--- config.mk ---
export PLATFORM = asap7
export DESIGN_NAME = bullet_pool
export DESIGN_NICKNAME = d
export VERILOG_FILES = /design/src/rtl/bullet_pool.sv
export SDC_FILE = /design/constraint.sdc
export NUM_CORES = 1
export LEC_CHECK = 0
export BUFFER_PORTS_ARGS = -buffer_cell BUFx2_ASAP7_75t_R
export CELL_PAD_IN_SITES_DETAIL_PLACEMENT = 1
export CELL_PAD_IN_SITES_GLOBAL_PLACEMENT = 1
export CORE_MARGIN = 1
export CORE_UTILIZATION = 23
export CORNER = TC
export DETAILED_ROUTE_END_ITERATION = 12
export GPL_ROUTABILITY_DRIVEN = 1
export PLACE_DENSITY_LB_ADDON = 0.25
export SETUP_SLACK_MARGIN = 2.0
export SLEW_MARGIN = 15
export SYNTH_ARGS = -nofsm -noshare
export SYNTH_HDL_FRONTEND = slang
export SYNTH_SLANG_ARGS = --single-unit
--- constraint.sdc ---
# times in ps, capacitances in fF
create_clock -name clk -period 3010 [get_ports clk]
set_input_delay 752.5 -clock clk [delete_from_list [all_inputs] [get_ports clk]]
set_output_delay 752.5 -clock clk [all_outputs]
set_load 10 [all_outputs]
--- src/rtl/bullet_pool.sv ---
// Pool of enemy-bullet slots: lowest-free-slot spawn allocation, per-slot fall speed,
// retire or wrap at the floor, and two independent combinational read ports.
module bullet_pool #(
   parameter int NUM_SLOTS = 8,
   parameter int IDX_W     = 3,
   parameter int COORD_W   = 8,
   parameter int VY_W      = 4,
   parameter int Y_LIMIT   = 200,
   parameter int WRAP_MODE = 1
) (
   input  logic                 clk,
   input  logic                 reset,
   input  logic                 tick,
   input  logic                 clear,
   input  logic                 spawn_valid,
   output logic                 spawn_ready,
   input  logic [COORD_W-1:0]   spawn_x,
   input  logic [COORD_W-1:0]   spawn_y,
   input  logic [COORD_W-1:0]   spawn_w,
   input  logic [COORD_W-1:0]   spawn_h,
   input  logic [2:0]           spawn_color,
   input  logic [VY_W-1:0]      spawn_vy,
   output logic [IDX_W-1:0]     spawn_slot,
   output logic [IDX_W:0]       active_count,
   input  logic [IDX_W-1:0]     index1,
   input  logic [IDX_W-1:0]     index2,
   output logic [2*COORD_W-1:0] position1,
   output logic [2*COORD_W-1:0] size1,
   output logic [2:0]           color1,
   output logic                 isRender1,
   output logic [2*COORD_W-1:0] position2,
   output logic [2*COORD_W-1:0] size2,
   output logic [2:0]           color2,
   output logic                 isRender2
);

   localparam logic [COORD_W:0] Y_LIM = (COORD_W+1)'(Y_LIMIT);

   logic [COORD_W-1:0] x_q     [NUM_SLOTS];
   logic [COORD_W-1:0] y_q     [NUM_SLOTS];
   logic [COORD_W-1:0] w_q     [NUM_SLOTS];
   logic [COORD_W-1:0] h_q     [NUM_SLOTS];
   logic [2:0]         color_q [NUM_SLOTS];
   logic [VY_W-1:0]    vy_q    [NUM_SLOTS];
   logic [NUM_SLOTS-1:0] active_q;
   logic [IDX_W:0]       count_q;

   logic [COORD_W-1:0]   y_next [NUM_SLOTS];
   logic [NUM_SLOTS-1:0] load;
   logic [NUM_SLOTS-1:0] move;
   logic [NUM_SLOTS-1:0] retire;
   logic [NUM_SLOTS-1:0] active_d;
   logic [IDX_W:0]       count_d;
   logic                 free_found;
   logic                 spawn_fire;

   function automatic logic [COORD_W-1:0] sat_add(input logic [COORD_W-1:0] y,
                                                  input logic [VY_W-1:0]    vy);
      logic [COORD_W:0] sum;
      sum = {1'b0, y} + (COORD_W+1)'(vy);
      return sum[COORD_W] ? {COORD_W{1'b1}} : sum[COORD_W-1:0];
   endfunction

   // Lowest inactive slot; depends only on registered active flags.
   always_comb begin
      spawn_slot = '0;
      free_found = 1'b0;
      for (int i = 0; i < NUM_SLOTS; i++) begin
         if (!active_q[i] && !free_found) begin
            spawn_slot = IDX_W'(i);
            free_found = 1'b1;
         end
      end
   end

   // Spawn handshake: a request transfers on a rising edge where spawn_valid && spawn_ready;
   // spawn_ready never looks at spawn_valid, and the request is simply ignored otherwise.
   assign spawn_ready = free_found && !clear;
   assign spawn_fire  = spawn_valid && spawn_ready;

   always_comb begin
      load   = '0;
      move   = '0;
      retire = '0;
      for (int i = 0; i < NUM_SLOTS; i++) begin
         y_next[i] = y_q[i];
         if (spawn_fire && spawn_slot == IDX_W'(i)) begin
            load[i] = 1'b1;
         end else if (tick && !clear && active_q[i]) begin
            if ({1'b0, y_q[i]} >= Y_LIM) begin
               if (WRAP_MODE != 0) begin
                  move[i]   = 1'b1;
                  y_next[i] = COORD_W'(1);
               end else begin
                  retire[i] = 1'b1;
               end
            end else begin
               move[i]   = 1'b1;
               y_next[i] = sat_add(y_q[i], vy_q[i]);
            end
         end
      end
   end

   // A retiring slot is not in load (it was active), so it cannot be refilled this cycle.
   always_comb begin
      active_d = clear ? '0 : ((active_q | load) & ~retire);
      count_d  = '0;
      for (int i = 0; i < NUM_SLOTS; i++) begin
         count_d = count_d + (IDX_W+1)'(active_d[i]);
      end
   end

   always_ff @(posedge clk or posedge reset) begin
      if (reset) begin
         for (int i = 0; i < NUM_SLOTS; i++) begin
            x_q[i]     <= '0;
            y_q[i]     <= '0;
            w_q[i]     <= '0;
            h_q[i]     <= '0;
            color_q[i] <= '0;
            vy_q[i]    <= '0;
         end
         active_q <= '0;
         count_q  <= '0;
      end else begin
         for (int i = 0; i < NUM_SLOTS; i++) begin
            if (load[i]) begin
               x_q[i]     <= spawn_x;
               y_q[i]     <= spawn_y;
               w_q[i]     <= spawn_w;
               h_q[i]     <= spawn_h;
               color_q[i] <= spawn_color;
               vy_q[i]    <= spawn_vy;
            end else if (move[i]) begin
               y_q[i] <= y_next[i];
            end
         end
         active_q <= active_d;
         count_q  <= count_d;
      end
   end

   assign active_count = count_q;

   // Out-of-range indices match no slot and so read as zero.
   always_comb begin
      position1 = '0;
      size1     = '0;
      color1    = '0;
      isRender1 = 1'b0;
      for (int i = 0; i < NUM_SLOTS; i++) begin
         if (index1 == IDX_W'(i)) begin
            position1 = {x_q[i], y_q[i]};
            size1     = {w_q[i], h_q[i]};
            color1    = color_q[i];
            isRender1 = active_q[i];
         end
      end
   end

   always_comb begin
      position2 = '0;
      size2     = '0;
      color2    = '0;
      isRender2 = 1'b0;
      for (int i = 0; i < NUM_SLOTS; i++) begin
         if (index2 == IDX_W'(i)) begin
            position2 = {x_q[i], y_q[i]};
            size2     = {w_q[i], h_q[i]};
            color2    = color_q[i];
            isRender2 = active_q[i];
         end
      end
   end

endmodule

==> reports/summary.txt, run 1 <==
CTS Sinks: 324
Synth unique cells: 39
Drt drc: 0
Max_cap viols: 0
Htree depth: 1
GRT Residual Overflow: 0
Total track usage: 8.327%
FP Rows: 130
Initial core utilization: 23.17%
PnR worst setup slack: 1140 ps
RSZ-0062 raised after global routing: no
GP Congestion: 0.5542
I/O pin cnt: 130
Area growth, synth to finish: 11.64%
Final period util: 62.14%
Maximum clock rate: 534.7 MHz
Setup violators final: 0
Drt initial violations: 448
Count of non-filler cells in the finished layout: 2627
Worst vdd ir: 0.4048 mV
Synthesized area per cell: 0.1468 um^2
Pins Over Slew Limit: 0
Final min period: 1870 ps
Drt total wl: 10.00 mm
Number of diodes: 0
CP Capture Point: position2[4]
Hold path startpoint: vy_q[14]
Ratio of cells with drive above 1 in the final layout: 26.68%
First-pass GRT wire length: 13.94 mm
#FFs+latches synth: 324
R2r startpoint: active_q[2]
Post-CTS Setup Repair Bufs: 0
Slew of the pin with the lowest slew margin: 237.0 ps
Sequential power share: 40.5%
CP max FO: 25
Yosys top cell by area: DFFASRHQNx1
Routed WL per cell: 3.807 um
R2r setup slk: 2086 ps
CP startpoint kind: input pin
Relative slew slack: 25.95%
Worst-Skew Late Latency: 101 ps
TritonRoute pass-1 iters: 4
CTS tree: built
Power Dens Cells: 1037 nW/um^2
Critical Path End Type: primary output
TritonCTS buffer count: 23
Yosys warning count: 1
Critical path required time: 2258 ps
Vias: 22.70k
Clock group share of total power: 33.6%
Dpl cells: 2582
Switch Pwr: 0.1198 mW
Cells after Synth: 1951
Outcome: finished, final reports clean
Place WS: 1151 ps
Via/cell ratio: 8.642
Die Width: 37.28 um
CTS Buffer Depth: 3
Sw frac: 36.15%
Fin Setup TNS: 0 ps
Resize count post-CTS: 0
Post-synthesis sequential area ratio: 42.90%
Type of the worst min-delay path: reg2reg
Crit path from: index2[2]
Largest net degree at the start of global routing: 147
HPWL Detailed: 5.905 mm
Die height: 37.28 um
Core box area: 1236 um^2
Synth top area cells: DFFASRHQNx1 43%, OAI22x1 11%, OA21x2 10%, NAND2x1 6.0%, OR3x1 4.8%
Final hold vios: 0
Clock Skew: 12.31 ps
R2r endpoint: active_count[1]
Root buffer cell: BUFx8
Internal Power: 0.2115 mW
Die Area: 1390 um^2
PortBufs: 129
Detail Route Antenna Nets: 0
Share of the synthesized area in the top cell type: 42.90%
Pwr Total: 0.3315 mW
Setup Crit Path Kind: in2out
Vias in the first global route: 20.07k
CTS clk-pin slew, worst paths: 15 ps
Combinational power share: 25.9%
Nets: 2362
WP data arrival: 1118 ps
Cell area after synthesis: 286.3 um^2
Worst-case reg-to-reg path depth: 14
Leakage: 242.6 nW
CTS Hold Bufs: 0
[sequential cells by signal, indices dropped and copies added, names as in the netlist]
| register | cells |
|---|---|
| y_q | 64 |
| active_q | 8 |
| h_q | 64 |
| w_q | 64 |
| active_count | 4 |
| color_q | 24 |
| vy_q | 32 |
| x_q | 64 |
[cell usage in the layout (no fill, tap or decap), types with 26 or more instances in the layout]
master         n
AND3x1        31
AO21x1        63
BUFx2        135
DFFASRHQNx1  324
FAx1          28
INVx1        164
NAND2x1      198
OA211x2       34
OA21x2       287
OA222x2       36
OAI21x1       52
OAI22x1      219
OR2x2         26
OR3x1        156
OR4x1         50
TIEHIx1      324
[through the flow]
| stage | util [%] | hold WS [ps] | area, um^2 |
|---|---|---|---|
| floorplan | - | 68.96 | 300.5 |
| global placement | 24.98 | 71.02 | 308.7 |
| detailed placement | 24.98 | 71.34 | 308.7 |
| CTS | 25.76 | 71.43 | 318.3 |
| global route | 25.86 | 73.20 | 319.6 |
| finish | 25.86 | 70.79 | 319.6 |
[metal layers]
metal | vias up | routed length, um | track usage, %
M7 | - | 0 | 0
M6 | 0 | 0 | 0
M5 | 2 | 309 | 1.714
M4 | 229 | 909 | 2.075
M3 | 1525 | 4754 | 16.64
M2 | 13632 | 4027 | 20.18
M1 | 7314 | - | -
[how the worst min path moves through the flow]
stage | depth (start not counted) | slack [ps] | end
finish | 2 | 71 | vy_q[14]
global route | 2 | 73 | vy_q[2]
CTS | 2 | 71 | vy_q[14]
detailed placement | 2 | 71 | vy_q[14]
global placement | 2 | 71 | vy_q[2]
floorplan | 2 | 69 | vy_q[14]
[worst max-delay path, cell delays in order]
cell	delay, ps
BUFx2	19
OR3x1	90
BUFx3	88
OA222x2	59
OAI21x1	12
OR3x1	35
BUFx2	38
[cells by family (layout without fill, tap and decap cells)]
logic type                 after synthesis  count (layout)  synth area share (%)
buffers and inverters                  343             370                 7.414
adders and majority gates               28              28                 1.996
AOI/OAI and AO/OA                      733             733                 31.02
xor gates and xnor gates                 7               7                0.3921
other                                    1             324               0.01528
and+or+nand+nor                        515             515                 16.26
DFF                                    324             324                 42.90
[Yosys cell counts]
cell type	n
OA211x2	34
OR5x1	5
OA221x2	1
NAND3x1	2
AND5x1	6
TIEHIx1	1
XOR2x2	2
NOR2x1	19
FAx1	28
DFFASRHQNx1	324
AO221x1	17
OA22x2	2
OAI22x1	219
AO21x1	63
NOR3x1	1
OR2x2	26
OR3x1	156
INVx1	166
BUFx6f	5
OR4x1	50
AOI21x1	5
OAI21x1	52
BUFx12f	1
BUFx2	144
XNOR2x2	5
OA21x2	287
AO22x1	5
BUFx3	23
AND2x2	10
OA33x2	1
BUFx4f	4
AOI22x1	1
NOR2x2	2
NAND2x1	198
AND4x1	9
OA222x2	36
AO32x1	9
AO222x2	1
AND3x1	31
[final cells by class]
class | instances | area (um^2)
Fill cell | 6082 | 916.2
Multi-Input combinational cell | 1283 | 142.2
Sequential cell | 324 | 122.8
Tie cell | 324 | 14.17
Timing Repair Buffer | 162 | 13.98
Tap cell | 326 | 9.506
Clock buffer | 34 | 8.311
Inverter | 166 | 7.319
Clock inverter | 8 | 1.283
[power groups by stage]
stage | clock [mW] | sequential, mW | combinational [mW]
final | 0.111 | 0.134 | 0.0859
after global routing | 0.117 | 0.135 | 0.0896
after CTS | 0.114 | 0.134 | 0.0857
after detailed placement | 0 | 0.137 | 0.0854
after global placement | 0 | 0.137 | 0.0848
after floorplan | 0 | 0.134 | 0.0733
(Power assumes the default switching activity.)
==> run 2: changes to the inputs <==
ABC_AREA = 1   (was default)
clock period = 1530 ps   (was 3010 ps; I/O delays follow)
==> reports/summary.txt, run 2 <==
Outcome: finished, final reports clean (unchanged)
Die Area: 1389 um^2 (was 1390 um^2)
Cells after Synth: 2176 (was 1951)
CTS tree: built (unchanged)
Crit path top cell by count: BUFx2
Critical path's slowest cell: AND3x1 (was OR3x1)
Power Dens Cells: 2074 nW/um^2 (was 1037 nW/um^2)
I/O pin cnt: 130 (unchanged)
WP depth: 7 (unchanged)
Post-CTS Setup Repair Bufs: 0 (unchanged)
Resize count post-CTS: 0 (unchanged)
CTS Buffer Depth: 3 (unchanged)
Top delay family on crit path: buffers and inverters (unchanged)
Setup violators final: 0 (unchanged)
CP max FO: 28 (was 25)
Fin util: 25.89% (was 25.86%)
Yosys warning count: 1 (unchanged)
Pins Over Slew Limit: 0 (unchanged)
PortBufs: 129 (unchanged)
Setup Crit Path Kind: in2out (unchanged)
Commonest cells after routing, fill and taps aside: 390 x INVx1, 324 x DFFASRHQNx1, 324 x TIEHIx1 (was 324 x DFFASRHQNx1, 324 x TIEHIx1, 287 x OA21x2)
Area growth, synth to finish: 11.82% (was 11.64%)
CP startpoint kind: input pin (unchanged)
Via/cell ratio: 8.288 (was 8.642)
FF+latch area: 122.8 um^2 (unchanged)
WHS Path Cells: 1 (was 2)
Total track usage: 8.650% (was 8.327%)
Ys async rst share: 100.0% (unchanged)
Yosys top cell by area: DFFASRHQNx1 (unchanged)
Relative slew slack: 17.71% (was 25.95%)
Clock Skew: 10.03 ps (was 12.31 ps)
HPWL Detailed: 6.659 mm (was 5.905 mm)
CTS clk-pin slew, worst paths: 16 ps (was 15 ps)
Detail Route Antenna Nets: 0 (unchanged)
Worst path bufs/invs: 4 (was 3)
Die height: 37.27 um (was 37.28 um)
Initial core utilization: 23.15% (was 23.17%)
Critical Path End Type: primary output (unchanged)
Commonest non-fill, non-tap cell in the layout: INVx1
Vias in the first global route: 21.36k (was 20.07k)
WP data arrival: 805 ps (was 1118 ps)
Type of the worst min-delay path: reg2reg (unchanged)
Maximum clock rate: 841.9 MHz
Worst-case reg-to-reg path depth: 17 (was 14)
#FFs+latches synth: 324 (unchanged)
TritonRoute pass-1 iters: 4 (unchanged)
Synth unique cells: 41 (was 39)
Number of diodes: 0 (unchanged)
CTS Sinks: 324 (unchanged)
Synthesized area per cell: 0.1315 um^2 (was 0.1468 um^2)
Share of the synthesized area in the top cell type: 42.92% (was 42.90%)
Synth top area cells: DFFASRHQNx1 43%, AO21x1 9.6%, AO32x1 9.6%, NOR2x1 9.4%, INVx1 6.0% (was DFFASRHQNx1 43%, OAI22x1 11%, OA21x2 10%, NAND2x1 6.0%, OR3x1 4.8%)
Area of the multi-input gates: 134.3 um^2 (was 142.2 um^2)
Ratio of cells with drive above 1 in the final layout: 12.02% (was 26.68%)
Dpl cells: 2832 (was 2582)
Worst vdd ir: 0.9405 mV (was 0.4048 mV)
Drt initial violations: 624 (was 448)
Critical-path cell list: BUFx2 > INVx2 > AND3x1 > BUFx3 > AO32x1 > OR4x1 > BUFx2 (was BUFx2 > OR3x1 > BUFx3 > OA222x2 > OAI21x1 > OR3x1 > BUFx2)
Core box area: 1236 um^2 (unchanged)
Count of non-filler cells in the finished layout: 2871 (was 2627)
Fin Setup TNS: 0 ps (unchanged)
Fill cells: 6345 (was 6082)
Max_cap viols: 0 (unchanged)
Post-synthesis sequential area ratio: 42.92% (was 42.90%)
Critical path required time: 1148 ps (was 2258 ps)
Drt drc: 0 (unchanged)
Drt total wl: 10.34 mm (was 10.00 mm)
FP Rows: 130 (unchanged)
Most instantiated cells after synthesis: 393 x INVx1, 324 x DFFASRHQNx1, 315 x AO21x1 (was 324 x DFFASRHQNx1, 287 x OA21x2, 219 x OAI22x1)
First-pass GRT wire length: 14.50 mm (was 13.94 mm)
RSZ-0062 raised after global routing: no (unchanged)
Cell area after synthesis: 286.1 um^2 (was 286.3 um^2)
Final period util: 77.63%
Synth Flop Type: DFFASRHQNx1 (unchanged)
Die Width: 37.27 um (was 37.28 um)
Root buffer cell: BUFx8 (unchanged)
Final hold vios: 0 (unchanged)
Leakage: 231.2 nW (was 242.6 nW)
Slew of the pin with the lowest slew margin: 263.3 ps (was 237.0 ps)
TritonCTS buffer count: 23 (unchanged)
GRT Residual Overflow: 0 (unchanged)
GP Congestion: 0.5735 (was 0.5542)
Largest stage delay, worst path: 80 ps (was 90 ps)
Worst-Skew Late Latency: 100 ps (was 101 ps)
Vias: 23.79k (was 22.70k)
Nets: 2609 (was 2362)
Most frequent cell after synthesis: INVx1 (was DFFASRHQNx1)
Routed WL per cell: 3.600 um (was 3.807 um)
CTS Hold Bufs: 0 (unchanged)
Final min period: 1188 ps
Htree depth: 1 (unchanged)
Largest net degree at the start of global routing: 77 (was 147)
-- run 2: final timing paths --
| check | startpoint | end | slack, ps |
|---|---|---|---|
| worst max-delay path | index2[2] | size2[8] | 342 |
| worst min-delay path | y_q[62] | y_q[62] | 61 |
| worst max register to register | active_q[2] | active_count[1] | 756 |
| worst min register to register | y_q[62] | y_q[62] | 61 |
| max in group asynchronous | reset | w_q[62] | 928 |
| min in group asynchronous | reset | x_q[26] | 312 |
-- run 2: area by class of cell --
class	count	area share (%)
tie	324	4.429
clock inverter	9	0.3600
clock buffer	30	2.566
sequential	324	38.39
multi-input combinational	1305	41.99
tap	326	2.971
inverter	397	5.473
timing repair buffer	156	3.823
-- run 2: power by group --
group | total [mW] | internal [mW] | switching [mW] | leakage, nW
Combinational | 0.198 | 0.0717 | 0.126 | 157
Sequential | 0.245 | 0.230 | 0.0147 | 60.1
Clock | 0.220 | 0.117 | 0.103 | 14.0
-- run 2: per-stage QoR --
| step | setup slack (ps) | area [um^2] | hold WS (ps) | power [mW] |
|---|---|---|---|---|
| after detailed placement | 359.9 | 310.6 | 61.41 | 0.4472 |
| after CTS | 359.5 | 319.9 | 61.06 | 0.6668 |
| after global placement | 366.3 | 310.6 | 59.62 | 0.4455 |
| final | 342.2 | 319.9 | 61.31 | 0.6635 |
| after floorplan | 248.8 | 300.3 | 57.79 | 0.4131 |
| after global routing | 337.4 | 319.9 | 62.22 | 0.6847 |
-- run 2: logic make-up (layout without fill, tap and decap cells) --
kind of cell    count (synthesis)  after routing  synth area share (%)
buf+inv                       546            592                 10.11
compound gates                718            718                 26.86
other cells                     1            324               0.01529
flops                         324            324                 42.92
simple gates                  545            545                 17.30
xor+xnor                       14             14                0.7847
fa+ha+maj                      28             28                 1.997
-- run 2: routing by layer --
layer	vias to the layer above	global-route usage, %	wire length [um]
M7	-	0	0
M6	0	0	0
M5	0	1.477	280
M4	211	2.089	989
M3	1692	18.11	5079
M2	14030	20.31	3988
M1	7861	-	-
==> run 3: changes to the inputs <==
clock period = 995 ps   (was 1530 ps; I/O delays follow)
==> reports/summary.txt, run 3 (synthesis results as in run 2) <==
Outcome: finished, final reports clean (unchanged)
Routed WL per cell: 3.567 um (was 3.600 um)
R2r endpoint: active_count[1] (unchanged)
Fin Setup TNS: 0 ps (unchanged)
Setup violators final: 0 (unchanged)
Final min period: 916.2 ps
GP Congestion: 0.5826 (was 0.5735)
Total track usage: 8.542% (was 8.650%)
Commonest non-fill, non-tap cell in the layout: INVx1 (unchanged)
Vias: 23.70k (was 23.79k)
Crit path top cell by count: BUFx2 (unchanged)
Area growth, synth to finish: 12.27% (was 11.82%)
Final hold vios: 0 (unchanged)
Power Dens Cells: 3154 nW/um^2 (was 2074 nW/um^2)
Ratio of cells with drive above 1 in the final layout: 12.13% (was 12.02%)
TritonRoute pass-1 iters: 4 (unchanged)
Final period util: 92.08%
Root buffer cell: BUFx8 (unchanged)
Maximum clock rate: 1092 MHz
Die Width: 37.27 um (unchanged)
CTS Hold Bufs: 0 (unchanged)
Detail Route Antenna Nets: 0 (unchanged)
Type of the worst min-delay path: reg2reg (unchanged)
PnR worst setup slack: 78.84 ps (was 342.2 ps)
Worst-Skew Late Latency: 97 ps (was 100 ps)
Leakage: 235.2 nW (was 231.2 nW)
Relative slew slack: 18.73% (was 17.71%)
Largest net degree at the start of global routing: 102 (was 77)
WP data arrival: 667 ps (was 805 ps)
Clock Skew: 10.28 ps (was 10.03 ps)
Worst vdd ir: 1.280 mV (was 0.9405 mV)
Critical path required time: 746 ps (was 1148 ps)
Post-CTS Setup Repair Bufs: 0 (unchanged)
Nets: 2614 (was 2609)
I/O pin cnt: 130 (unchanged)
CP startpoint kind: input pin (unchanged)
GRT Residual Overflow: 0 (unchanged)
Die height: 37.27 um (unchanged)
R2r setup slk: 289 ps (was 756 ps)
Critical Path End Type: primary output (unchanged)
Largest stage delay, worst path: 95 ps (was 80 ps)
Top delay family on crit path: buffers and inverters (unchanged)
Place WS: 104.6 ps (was 359.9 ps)
Critical path's slowest cell: AND3x1 (unchanged)
CP Capture Point: size2[8] (unchanged)
HPWL Detailed: 6.697 mm (was 6.659 mm)
Drt initial violations: 701 (was 624)
Worst path bufs/invs: 3 (was 4)
CTS clk-pin slew, worst paths: 18 ps (was 16 ps)
First-pass GRT wire length: 14.38 mm (was 14.50 mm)
Max_cap viols: 0 (unchanged)
Crit path from: index2[2] (unchanged)
Number of diodes: 0 (unchanged)
Pins Over Slew Limit: 0 (unchanged)
R2r startpoint: active_q[2] (unchanged)
TritonCTS buffer count: 22 (was 23)
Via/cell ratio: 8.245 (was 8.288)
Setup Crit Path Kind: in2out (unchanged)
CP max FO: 37 (was 28)
CTS tree: built (unchanged)
Resize count post-CTS: 0 (unchanged)
Worst-case reg-to-reg path depth: 17 (unchanged)
PortBufs: 129 (unchanged)
Htree depth: 1 (unchanged)
WP depth: 6 (was 7)
RSZ-0062 raised after global routing: no (unchanged)
Critical-path cell list: BUFx2 > INVx2 > AND3x1 > AO22x1 > OR4x1 > BUFx2 (was BUFx2 > INVx2 > AND3x1 > BUFx3 > AO32x1 > OR4x1 > BUFx2)
CTS Buffer Depth: 3 (unchanged)
CTS Sinks: 324 (unchanged)
FP Rows: 130 (unchanged)
Vias in the first global route: 21.22k (was 21.36k)
Slew of the pin with the lowest slew margin: 260.1 ps (was 263.3 ps)
Commonest cells after routing, fill and taps aside: 390 x INVx1, 324 x DFFASRHQNx1, 324 x TIEHIx1 (unchanged)
Initial core utilization: 23.15% (unchanged)
Drt drc: 0 (unchanged)
Core box area: 1236 um^2 (unchanged)
Die Area: 1389 um^2 (unchanged)
Drt total wl: 10.25 mm (was 10.34 mm)
-- run 3: worst min path at each step --
stage               startpoint       to  slack (ps)  depth (start not counted)
global route           y_q[62]  y_q[62]          63                          1
global placement       y_q[62]  y_q[62]          60                          1
detailed placement     y_q[62]  y_q[62]          62                          1
finish                 y_q[62]  y_q[62]          62                          1
floorplan              y_q[62]  y_q[62]          58                          1
CTS                    y_q[62]  y_q[62]          62                          1
-- run 3: power by group --
part	leakage [nW]	total [mW]	switching [mW]	internal, mW
Sequential	60.1	0.377	0.0226	0.354
Combinational	161	0.306	0.196	0.111
Clock	13.7	0.330	0.152	0.178
-- run 3: area by class of cell --
type	count	area, um^2
fill	6345	914.6
sequential	324	122.8
timing repair buffer	162	13.75
multi-input combinational	1305	134.3
clock buffer	30	8.281
tie	324	14.17
inverter	397	17.57
tap	326	9.506
clock inverter	6	0.7873
-- run 3: worst reg2reg max path, stage by stage, from the launching register on --
cell	delay, ps
DFFASRHQNx1	84
NOR2x2	32
NAND3x2	27
NOR3x1	23
AOI21x1	40
NAND2x2	26
OR3x2	44
INVx2	55
OA21x2	51
FAx1	51
INVx1	18
FAx1	52
INVx1	17
FAx1	19
INVx1	18
FAx1	62
INVx1	31
XOR2x2	41
-- run 3: routing by layer --
| metal | vias up | wire, um | global-route usage (%) |
|---|---|---|---|
| M4 | 240 | 902 | 2.149 |
| M5 | 2 | 332 | 1.862 |
| M3 | 1619 | 5114 | 18.04 |
| M6 | 2 | 0 | 0 |
| M2 | 13964 | 3892 | 19.37 |
| M7 | - | 10 | 0.07156 |
| M1 | 7869 | - | - |
-- run 3: per-stage QoR --
stage	instance area, um^2	cells	hold slack [ps]	total power [mW]	utilization, %
3_5_place_dp	310.9	2834	62.11	0.6894	25.16
3_3_place_gp	310.9	2834	60.45	0.6857	25.16
6_report	321.2	2874	61.50	1.013	25.99
5_1_grt	321.2	2874	63.03	1.045	25.99
2_1_floorplan	300.3	2499	57.79	0.6316	-
4_1_cts	320.0	2870	61.67	1.019	25.89
